`config.mk`:
```
export PLATFORM = asap7
export DESIGN_NAME = des_key_schedule
export DESIGN_NICKNAME = d
export VERILOG_FILES = /design/src/rtl/des_pkg.sv /design/src/rtl/des_pc2.sv /design/src/rtl/des_key_schedule.sv
export SDC_FILE = /design/constraint.sdc
export NUM_CORES = 1
export LEC_CHECK = 0
export ABC_AREA = 1
export BUFFER_PORTS_ARGS = -buffer_cell BUFx4_ASAP7_75t_R
export CAP_MARGIN = 5
export CORE_ASPECT_RATIO = 1.2
export CORE_MARGIN = 1
export CORE_UTILIZATION = 50
export CORNER = BC
export CTS_CLUSTER_SIZE = 30
export DETAILED_ROUTE_END_ITERATION = 6
export GPL_ROUTABILITY_DRIVEN = 0
export GPL_TIMING_DRIVEN = 0
export PLACE_DENSITY = 0.75
export SLEW_MARGIN = 10
export SYNTH_ARGS = -nofsm -noshare
export SYNTH_HDL_FRONTEND = slang
export SYNTH_HIERARCHICAL = 1
export SYNTH_MINIMUM_KEEP_SIZE = 0
export SYNTH_SLANG_ARGS = --single-unit
```
`constraint.sdc`:
```
# times in ps, capacitances in fF
create_clock -name clk -period 275 [get_ports clk]
set_input_delay 27.5 -clock clk [delete_from_list [all_inputs] [get_ports clk]]
set_output_delay 27.5 -clock clk [all_outputs]
set_load 3 [all_outputs]
```
`src/rtl/des_pkg.sv`:
```
// Shared DES key-schedule definitions: PC-1/PC-2 permutation tables,
// the 16-entry per-round left-shift schedule and the FSM state type.
// Table entries use DES numbering: bit 1 is the MSB of the source vector.
package des_pkg;

  // FSM state type; kept as plain constants so older tools see simple vectors
  typedef logic [0:0] state_t;
  localparam state_t ST_IDLE = 1'b0;
  localparam state_t ST_GEN  = 1'b1;

  // PC-1: 64-bit key -> 56-bit C||D (parity bits 8,16,..,64 dropped)
  localparam logic [6:0] PC1_TAB [0:55] = '{
    57, 49, 41, 33, 25, 17,  9,
     1, 58, 50, 42, 34, 26, 18,
    10,  2, 59, 51, 43, 35, 27,
    19, 11,  3, 60, 52, 44, 36,
    63, 55, 47, 39, 31, 23, 15,
     7, 62, 54, 46, 38, 30, 22,
    14,  6, 61, 53, 45, 37, 29,
    21, 13,  5, 28, 20, 12,  4
  };

  // PC-2: 56-bit C||D -> 48-bit round subkey
  localparam logic [5:0] PC2_TAB [0:47] = '{
    14, 17, 11, 24,  1,  5,
     3, 28, 15,  6, 21, 10,
    23, 19, 12,  4, 26,  8,
    16,  7, 27, 20, 13,  2,
    41, 52, 31, 37, 47, 55,
    30, 40, 51, 45, 33, 48,
    44, 49, 39, 56, 34, 53,
    46, 42, 50, 36, 29, 32
  };

  // Left-rotate amount applied to reach round i+1 (index 0 = round 1)
  localparam logic [1:0] SHIFT_SCHED [0:15] = '{
    2'd1, 2'd1, 2'd2, 2'd2, 2'd2, 2'd2, 2'd2, 2'd2,
    2'd1, 2'd2, 2'd2, 2'd2, 2'd2, 2'd2, 2'd2, 2'd1
  };

  // Rotation needed to reach output position pos (0-based).
  // Encrypt walks the schedule forward with left rotates. Decrypt starts at
  // C16/D16 (== C0/D0, the schedule sums to 28) and undoes round 17-j with a
  // right rotate, which is the forward table read back-to-front.
  function automatic logic [1:0] shift_amt(input logic dec, input logic [3:0] pos);
    logic [3:0] mirror;
    mirror = 4'd0 - pos;
    if (!dec)
      shift_amt = SHIFT_SCHED[pos];
    else if (pos == 4'd0)
      shift_amt = 2'd0;
    else
      shift_amt = SHIFT_SCHED[mirror];
  endfunction

endpackage

```
`src/rtl/des_pc2.sv`:
```
// PC-2 compression permutation: 56-bit C||D in, 48-bit round subkey out.
// Purely combinational.
module des_pc2
  import des_pkg::*;
(
  input  logic [1:56] cd,
  output logic [1:48] subkey
);

  // Eight C||D bits are discarded by PC-2 by design
  logic unused_dropped;
  assign unused_dropped = ^{cd[9], cd[18], cd[22], cd[25],
                            cd[35], cd[38], cd[43], cd[54]};

  // Table-driven bit gather
  always_comb begin
    subkey = '0;
    for (int i = 0; i < 48; i++) begin
      subkey[i+1] = cd[PC2_TAB[i]];
    end
  end

endmodule

```
`src/rtl/des_key_schedule.sv`:
```
// DES key schedule generator. Accepts a 64-bit key, then streams the 16
// round subkeys (K1..K16 for encrypt, K16..K1 for decrypt), one per
// handshake. OUT_REG=1 registers oSubkey without adding latency.
// Optional build macro: DES_KEY_SCHED_PARITY_EN enables odd-parity checking
// of every key byte; a bad key pulses oParityErr and is not expanded.
module des_key_schedule
  import des_pkg::*;
#(
  parameter int OUT_REG = 1
) (
  input  logic        clk,
  input  logic        rst,
  input  logic [1:64] iKey,
  input  logic        iDecrypt,
  input  logic        iKeyValid,
  output logic        oKeyReady,
  output logic [1:48] oSubkey,
  output logic        oSubkeyValid,
  input  logic        iSubkeyReady,
  output logic [3:0]  oRound,
  output logic        oLast,
  output logic        oParityErr
);

  // Handshakes: a transfer happens on a rising edge where valid and ready
  // are both high. Valid never depends on ready; while valid is high and
  // ready is low the offered data and its sideband (oRound/oLast) hold.

  state_t      state_q;
  logic [1:28] c_q, d_q, c_nxt, d_nxt;
  logic [1:28] base_c, base_d;
  logic [1:56] pc1_key, pc2_in;
  logic [1:48] pc2_out;
  logic [3:0]  round_q, step_pos;
  logic [1:0]  amt;
  logic        dec_q, step_dec, step_en;
  logic        accept, start, hs, key_bad, par_err_q;

  function automatic logic [1:28] rot_left(input logic [1:28] x, input logic [1:0] n);
    case (n)
      2'd1:    rot_left = {x[2:28], x[1]};
      2'd2:    rot_left = {x[3:28], x[1:2]};
      default: rot_left = x;
    endcase
  endfunction

  function automatic logic [1:28] rot_right(input logic [1:28] x, input logic [1:0] n);
    case (n)
      2'd1:    rot_right = {x[28], x[1:27]};
      2'd2:    rot_right = {x[27:28], x[1:26]};
      default: rot_right = x;
    endcase
  endfunction

  assign oKeyReady    = (state_q == ST_IDLE);
  assign oSubkeyValid = (state_q == ST_GEN);
  assign oRound       = round_q;
  assign oLast        = oSubkeyValid & (round_q == 4'd15);
  assign oParityErr   = par_err_q;
  assign accept       = iKeyValid & oKeyReady;
  assign start        = accept & ~key_bad;
  assign hs           = oSubkeyValid & iSubkeyReady;

  // Parity bits are only consumed by the optional checker
  logic unused_parity;
  assign unused_parity = ^{iKey[8], iKey[16], iKey[24], iKey[32],
                           iKey[40], iKey[48], iKey[56], iKey[64]};

`ifdef DES_KEY_SCHED_PARITY_EN
  // Flag any key byte with even parity
  always_comb begin
    key_bad = 1'b0;
    for (int b = 0; b < 8; b++) begin
      if (^iKey[8*b+1 +: 8] == 1'b0) key_bad = 1'b1;
    end
  end
`else
  assign key_bad = 1'b0;
`endif

  // PC-1 gather of the offered key
  always_comb begin
    pc1_key = '0;
    for (int i = 0; i < 56; i++) begin
      pc1_key[i+1] = iKey[PC1_TAB[i]];
    end
  end

  // Next C/D: load+first rotate on accept, one schedule step per handshake
  always_comb begin
    base_c   = c_q;
    base_d   = d_q;
    step_dec = dec_q;
    step_pos = round_q + 4'd1;
    step_en  = hs & ~oLast;
    if (state_q == ST_IDLE) begin
      base_c   = pc1_key[1:28];
      base_d   = pc1_key[29:56];
      step_dec = iDecrypt;
      step_pos = 4'd0;
      step_en  = start;
    end
    amt   = shift_amt(step_dec, step_pos);
    c_nxt = c_q;
    d_nxt = d_q;
    if (step_en) begin
      if (step_dec) begin
        c_nxt = rot_right(base_c, amt);
        d_nxt = rot_right(base_d, amt);
      end else begin
        c_nxt = rot_left(base_c, amt);
        d_nxt = rot_left(base_d, amt);
      end
    end
  end

  // FSM, round counter, direction latch, C/D state and parity pulse
  always_ff @(posedge clk) begin
    if (rst) begin
      state_q   <= ST_IDLE;
      c_q       <= '0;
      d_q       <= '0;
      round_q   <= 4'd0;
      dec_q     <= 1'b0;
      par_err_q <= 1'b0;
    end else begin
      par_err_q <= accept & key_bad;
      c_q       <= c_nxt;
      d_q       <= d_nxt;
      if (state_q == ST_IDLE) begin
        if (start) begin
          state_q <= ST_GEN;
          round_q <= 4'd0;
          dec_q   <= iDecrypt;
        end
      end else if (hs) begin
        if (round_q == 4'd15) begin
          state_q <= ST_IDLE;
          round_q <= 4'd0;
        end else begin
          round_q <= round_q + 4'd1;
        end
      end
    end
  end

  des_pc2 u_pc2 (
    .cd     (pc2_in),
    .subkey (pc2_out)
  );

  // Registered mode compresses next-state C/D so the flop lines up with the
  // state it describes; combinational mode compresses the current C/D.
  generate
    if (OUT_REG != 0) begin : g_out_reg
      logic [1:48] subkey_q;
      assign pc2_in  = {c_nxt, d_nxt};
      assign oSubkey = subkey_q;
      // Output subkey register
      always_ff @(posedge clk) begin
        if (rst) subkey_q <= '0;
        else     subkey_q <= pc2_out;
      end
    end else begin : g_out_comb
      assign pc2_in  = {c_q, d_q};
      assign oSubkey = pc2_out;
    end
  endgenerate

endmodule

```
==> results.json, run 1 <==
{
  "status": "completed",
  "syn-cell-area_sq_um": 125,
  "core_area_sq_um": 244,
  "io-pin-count": 125,
  "cts_buffers": 9,
  "fin_skew_ps": 4.34,
  "vias": 9764,
  "syn_nets": 1183,
  "area_growth_syn_to_layout_pct": 18.2,
  "via_per_inst": 6.96,
  "dr.pass1.iters": 4,
  "m4_length_um": 264,
  "synth.avg_cell_area_sq_um": 0.112,
  "fin_ws_ps": 3.38,
  "slew_viol_final": 0,
  "fp.dieW_um": 16.4,
  "wl_m2_um": 1060,
  "final_util": 0.604,
  "cts-root-buf": "BUFx4",
  "cp-start-kind": "flop",
  "chipHeight_um": 19.3,
  "drive_gt1_frac": 0.342,
  "hpwl_um": 2260,
  "cp.arrival_ps": 319,
  "drcViolationCount": 0,
  "finalWirelength_um": 3050,
  "gr-total-overflow": 0,
  "clkTransAtPathRegs_ps": 24,
  "endpoint_kind": "flop",
  "worstSetupPathType": "flop to flop",
  "cp_max_fo": 8,
  "post-place-ws_ps": -27.8,
  "design.die.area_sq_um": 317,
  "fmax_ghz": 3.68,
  "crit_required_ps": 322,
  "fp-row-count": 63,
  "final_cell_mix": "AOI21x1 (266), NAND2x1 (222), BUFx4 (123), BUFx2 (116), DFFHQNx1 (107)",
  "cts_tree": "built",
  "start_util": 0.511,
  "grt_usage": 0.119,
  "dr_wl_m3_um": 1610,
  "leakagePower_nw": 92.4,
  "diodes": 0,
  "htreeDepth": 3,
  "grt_max_degree": 19,
  "wl_per_cell_um": 2.18,
  "yosysWarningCount": 33,
  "min_period_ps": 272,
  "max-vdd-ir-drop_v": 0.00634,
  "grt_first_pass_wirelength_um": 4670,
  "cts.sinks": 110,
  "clockBufferDepth": 2,
  "clk_latency_ps": 54,
  "final_common_cell": "AOI21x1",
  "period_share": 0.988,
  "synth_cells": 1114,
  "portBuffers": 114,
  "worstMarginPinSlew_ps": 68.8,
  "first_global_vias": 9289,
  "slew-limit-headroom": 0.785,
  "max_cap_violations": 0,
  "nNetsFinal": 1340,
  "rsz0062_at_grt": "yes",
  "pwr_density_cell_nw_per_um2": 15900,
  "drtIter0Drc": 154,
  "antenna_left": 0,
  "hold_viol_final": 0,
  "hold_path.class": "input pin to flop",
  "finalSetupViolCount": 0
}
## cell type report
class,instances,area [sq um]
Tap cell,126,3.67
Sequential cell,110,32.1
Multi-Input combinational cell,789,79.1
Fill cell,1396,96.8
Buffer,147,12.7
Clock inverter,4,0.423
Tie cell,1,0.0437
Inverter,66,2.93
Timing Repair Buffer,147,14.9
Clock buffer,12,1.66
## routing by layer
layer	track usage	part of all wire
M2	0.251	0.35
M3	0.261	0.53
M4	0.0228	0.087
M5	0.0372	0.040
M6	0	0
M7	0	0
## state kept, by name (all words and copies together) (netlist names)
name / flops
c_q: 28
d_q: 28
dec_q: 1
oRound: 4
oSubkey: 48
oSubkeyValid: 1
## power breakdown
group	total (mW)	switching, mW	internal (mW)
clock network	0.396	0.227	0.169
logic	1.19	0.689	0.505
registers	0.752	0.0370	0.715
total	2.34	0.953	1.39
## per-stage QoR
stage | setup TNS, ps | cells | hold slack [ps] | total power [mW] | instance area [sq um]
2_1_floorplan | 0 | 1114 | 38.6 | 1.69 | 125
5_1_grt | -27.3 | 1402 | 9.10 | 2.41 | 148
4_1_cts | 0 | 1380 | 9.56 | 2.29 | 144
3_3_place_gp | -925 | 1354 | 48.3 | 1.88 | 141
3_5_place_dp | -1019 | 1354 | 48.6 | 1.89 | 141
6_report | 0 | 1402 | 12.0 | 2.34 | 148
## path summary, 6_finish.rpt
path / slack, ps / endpoint / startpoint / depth (start not counted)
max: 3 / oSubkey[39] / oRound[0] / 14
min: 12 / dec_q / iDecrypt / 3
max reg2reg: 3 / oSubkey[39] / oRound[0] / 14
min reg2reg: 49 / c_q[9] / c_q[9] / 2
## repair_timing
action,4_1_cts,5_1_grt
pin swaps,6,22
endpoints found under the setup margin,64,48
setup buffers,8,20
hold buffers,2,0
hold endpoints to repair,2,0
cloned,0,3
gates resized for setup,24,33
## critical path, stage by stage, from the launching register on
cell and delay, ps:
DFFHQNx1 42, BUFx6f 16, NOR3x2 14, AOI21x1 25
BUFx6f 19, NAND3x2 12, NAND2x2 20, BUFx2 23
BUFx3 15, AOI21x1 8, NAND3x1 15, NAND2x1 14
NAND2x1 10, BUFx2 13, AND2x2 13
(Power assumes the default switching activity.)
==> inputs of run 2 (changes only) <==
- CELL_PAD_IN_SITES_DETAIL_PLACEMENT: unset -> 1
- CELL_PAD_IN_SITES_GLOBAL_PLACEMENT: unset -> 2
- CORE_UTILIZATION: 50 -> 34
- PLACE_DENSITY: 0.75 -> unset
- PLACE_DENSITY_LB_ADDON: unset -> 0.1
==> run 2 against run 1 <==
Effect of this change:
- register-to-register slack about the same
- clock-buffer cell count increased by 2
- worst setup slack improved by 0.97 ps
- fmax increased by 0.36%
- design area increased by 0.51%
- non-clock buffer count decreased by 7
- utilization decreased by 19 points
- sequential power about the same
- largest cell class unchanged
==> results.json, run 2 (synthesis gave the netlist of run 1 again) <==
{
  "worstSetupPathType": "flop to flop",
  "grt_first_pass_wirelength_um": 5440,
  "cpMaxStageDelayCell": "DFFHQNx1",
  "fp.dieW_um": 19.5,
  "hold_viol_final": 0,
  "core_area_sq_um": 363,
  "cp_cell_sequence": "BUFx6f -> BUFx6f -> OAI21x1 -> NAND2x2 -> OAI21x1 -> OAI21x1 -> NAND2x2 -> BUFx6f -> BUFx12f -> AOI21x1 -> AOI21x1 -> NAND2x1 -> NAND2x1 -> BUFx2 -> AND2x2",
  "fmax_ghz": 3.69,
  "gr-total-overflow": 0,
  "grt_max_degree": 18,
  "rsz0062_at_grt": "yes",
  "start_util": 0.344,
  "area_growth_syn_to_layout_pct": 18.8,
  "drive_gt1_frac": 0.341,
  "final_common_cell": "AOI21x1",
  "htreeDepth": 3,
  "leakagePower_nw": 92.5,
  "worstMarginPinSlew_ps": 75.8,
  "r2r_slack_ps": 4,
  "cp_max_fo": 10,
  "nNetsFinal": 1333,
  "io-pin-count": 125,
  "min_period_ps": 271,
  "fin_ws_ps": 4.35,
  "hpwl_um": 2730,
  "max_cap_violations": 0,
  "setup_tns_ps": 0,
  "max-vdd-ir-drop_v": 0.00475,
  "portBuffers": 114,
  "finalWirelength_um": 3670,
  "clockBufferDepth": 2,
  "dp.cells": 1382,
  "chipHeight_um": 23.0,
  "drtIter0Drc": 123,
  "slew-limit-headroom": 0.763,
  "cp-start-kind": "flop",
  "antenna_left": 0,
  "diodes": 0,
  "pwr_density_cell_nw_per_um2": 16100,
  "critPathMaxStageDelay_ps": 41,
  "vias": 9664,
  "crit_required_ps": 322,
  "cts_buffers": 9,
  "post-place-ws_ps": -36.0,
  "via_per_inst": 6.79,
  "grt_usage": 0.100,
  "cp.arrival_ps": 318,
  "first_global_vias": 9420,
  "largest_register_ffs": 48,
  "cts_tree": "built",
  "cts.sinks": 110,
  "endpoint_kind": "flop",
  "hold_path.class": "input pin to flop",
  "status": "completed",
  "clk_latency_ps": 56,
  "cts-root-buf": "BUFx4",
  "fp-row-count": 77,
  "design.die.area_sq_um": 448,
  "drcViolationCount": 0,
  "clkTransAtPathRegs_ps": 24,
  "dr.pass1.iters": 4,
  "fin_skew_ps": 3.69,
  "finalSetupViolCount": 0,
  "wl_per_cell_um": 2.58,
  "fin_hold_ws_ps": 9.72,
  "slew_viol_final": 0,
  "period_share": 0.984,
  "fin_cells": 1423,
  "final_util": 0.409,
  "final_cell_mix": "AOI21x1 (266), NAND2x1 (220), BUFx4 (123), BUFx2 (118), DFFHQNx1 (108)"
}
run 2: changes by cell type in the layout (fill, tap and decap cells not counted), sizes merged:
cell / delta
INV: -2
BUF: -5
run 2: critical path, delay by kind of cell (launching register included):
kind	cells	cell delay, ps
compound gates	5	62
simple gates	5	65
flops	1	41
buf+inv	5	84
run 2: stage by stage:
stage	power, mW	instance area [sq um]
after floorplan	1.69	125
after global placement	1.91	141
after detailed placement	1.91	141
after CTS	2.36	146
after global routing	2.48	148
final	2.39	148
run 2: cell type report:
cell class              count  area (sq um)
clock buffers              14          2.17
well taps                 154          4.49
clock inverters             2         0.190
repair buffers            143          14.4
multi-input cells         789          79.3
fillers                  2382           214
inverters                  66          2.95
tie cells                   1        0.0437
plain buffers             144          12.7
flip-flops and latches    110          32.1
run 2: final timing paths:
| check | from | cells past startpoint | to |
|---|---|---|---|
| hold reg to reg | d_q[7] | 2 | d_q[7] |
| hold / removal | iDecrypt | 3 | dec_q |
| setup reg to reg | oRound[0] | 15 | oSubkey[16] |
| setup / recovery | oRound[0] | 15 | oSubkey[16] |
run 2: where the power goes:
group          internal, mW  switching [mW]
logic                 0.500           0.700
clock network         0.214           0.222
registers             0.715          0.0366
run 2: repair_timing:
action,CTS,global route
pin swaps,7,23
resized for setup,23,29
setup endpoints to repair,87,48
endpoints found under the hold margin,2,0
setup buffers,11,16
hold buffers,2,0
run 2: layer usage:
| metal | track usage | share of wire | vias to the layer above | wire length [um] |
|---|---|---|---|---|
| M2 | 0.212 | 0.40 | 5476 | 1480 |
| M3 | 0.228 | 0.54 | 272 | 1980 |
| M6 | 0 | 0 | 0 | 0 |
| M4 | 0.0179 | 0.035 | 78 | 127 |
| M7 | 0 | 0 | - | 0 |
| M5 | 0.0222 | 0.022 | 0 | 82 |
| M1 | - | - | 3838 | - |
==> inputs of run 3 (changes only) <==
- ABC_AREA: 1 -> unset
==> run 3 against run 2 <==
Effect of this change:
- critical path type unchanged
- final cell count is 11% lower
- synthesized cell count is 11% lower
- first-iteration DRC count is 69% higher
- fmax is 0.23% higher
- clock-buffer cell count is 1 higher
- power is 20% lower
- via count is 5.7% lower
==> results.json, run 3 <==
{
  "status": "completed",
  "path_delay_family": "buffers and inverters",
  "path_buf_inv": 4,
  "cp.depth": 10,
  "grt_first_pass_wirelength_um": 4900,
  "cp.arrival_ps": 323,
  "post-place-ws_ps": 0.991,
  "slew_viol_final": 0,
  "hold_path.class": "input pin to flop",
  "via_per_inst": 7.20,
  "synth.avg_cell_area_sq_um": 0.115,
  "regArea_sq_um": 32.1,
  "antenna_left": 0,
  "ff2ff_path_depth": 10,
  "grt_max_degree": 17,
  "drtIter0Drc": 208,
  "grt_usage": 0.0962,
  "hpwl_um": 2380,
  "cp_cell_sequence": "BUFx6f -> AND4x1 -> NOR3x1 -> BUFx2 -> BUFx2 -> AO22x1 -> OR3x1 -> OA211x2 -> BUFx2 -> AND2x2",
  "max_cap_violations": 0,
  "first_global_vias": 8789,
  "cts-root-buf": "BUFx4",
  "final_cell_mix": "BUFx4 (123), BUFx2 (115), DFFHQNx1 (108), AND2x2 (105), OA211x2 (104)",
  "hold_viol_final": 0,
  "io-pin-count": 125,
  "finalPower_mw": 1.91,
  "fp.dieW_um": 18.7,
  "fp-row-count": 73,
  "cp-start-kind": "flop",
  "htreeDepth": 3,
  "finalWirelength_um": 3260,
  "fmax_ghz": 3.70,
  "wl_per_cell_um": 2.58,
  "drive_gt1_frac": 0.533,
  "clkTransAtPathRegs_ps": 26,
  "setup_tns_ps": 0,
  "clockBufferDepth": 2,
  "rsz0062_at_grt": "no",
  "chipHeight_um": 22.0,
  "worstHoldPathCells": 3,
  "fin_skew_ps": 4.40,
  "fillers": 2178,
  "slew-limit-headroom": 0.826,
  "core_area_sq_um": 328,
  "dr.pass1.iters": 4,
  "cts_buffers": 9,
  "finalSetupViolCount": 0,
  "synth_cells": 988,
  "design.die.area_sq_um": 411,
  "multiInputGateArea_sq_um": 68.4,
  "max-vdd-ir-drop_v": 0.00339,
  "cpMaxStageDelayCell": "DFFHQNx1",
  "min_period_ps": 270,
  "worstSetupPathType": "flop to flop",
  "largest_register_ffs": 48,
  "diodes": 0,
  "drcViolationCount": 0,
  "cp_max_fo": 10,
  "crit_required_ps": 328,
  "start_util": 0.346,
  "vias": 9117,
  "endpoint_kind": "flop",
  "pwr_density_cell_nw_per_um2": 14500,
  "portBuffers": 114,
  "cts_tree": "built",
  "syn_nets": 1057,
  "leakagePower_nw": 82.4,
  "cts.sinks": 110,
  "gr-total-overflow": 0,
  "path_common_cell": "BUFx2",
  "fin_ws_ps": 4.97,
  "syn-cell-area_sq_um": 113,
  "final_common_cell": "BUFx4",
  "clk_latency_ps": 53,
  "nNetsFinal": 1184,
  "worstMarginPinSlew_ps": 55.6,
  "period_share": 0.982,
  "yosysWarningCount": 33,
  "critPathMaxStageDelay_ps": 42,
  "area_growth_syn_to_layout_pct": 16.1
}
## run 3: where the power goes
| group | total (mW) | switching (mW) | internal (mW) |
|---|---|---|---|
| combinational | 0.759 | 0.340 | 0.419 |
| sequential | 0.758 | 0.0572 | 0.700 |
| clock | 0.395 | 0.215 | 0.180 |
## run 3: final cells by class
type | instances | share of cell area
tie | 1 | 0.000332
clock inverter | 1 | 0.000553
timing repair buffer | 116 | 0.0895
inverter | 56 | 0.0187
sequential | 110 | 0.244
buffer | 136 | 0.0810
tap | 146 | 0.0323
multi-input combinational | 685 | 0.519
clock buffer | 15 | 0.0149
## run 3: tightest hold or removal path, delay by kind of cell
kind | cells | cell delay [ps]
AOI/OAI and AO/OA | 2 | 27
buffers and inverters | 1 | 16
## run 3: through the flow
stage / instance area [sq um] / util / instances / hold slack (ps)
floorplan: 113 / - / 988 / 38.6
global placement: 129 / 0.395 / 1248 / 50.2
detailed placement: 129 / 0.395 / 1248 / 50.6
CTS: 131 / 0.401 / 1265 / 1.42
global route: 132 / 0.402 / 1266 / 1.08
finish: 132 / 0.402 / 1266 / 4.62
## run 3: per-layer routing
layer | wire (um) | vias to the layer above | GRT usage | share of wire
M3 | 1720 | 346 | 0.213 | 0.53
M1 | - | 3606 | - | -
M7 | 0 | - | 0 | 0
M5 | 80 | 0 | 0.0215 | 0.025
M6 | 0 | 0 | 0 | 0
M2 | 1330 | 5080 | 0.210 | 0.41
M4 | 139 | 85 | 0.0186 | 0.043
## run 3: path summary, 6_finish.rpt
kind             start            to  slack, ps
max reg2reg  oRound[0]   oSubkey[48]          5
min reg2reg     d_q[3]        d_q[3]         51
max          oRound[0]   oSubkey[48]          5
min          iKeyValid  oSubkeyValid          5
## run 3: repair_timing
item	in CTS	in global routing
setup buffers	0	1
endpoints found under the setup margin	0	47
hold endpoints to repair	1	0
hold buffers	1	0
gates resized for setup	0	14
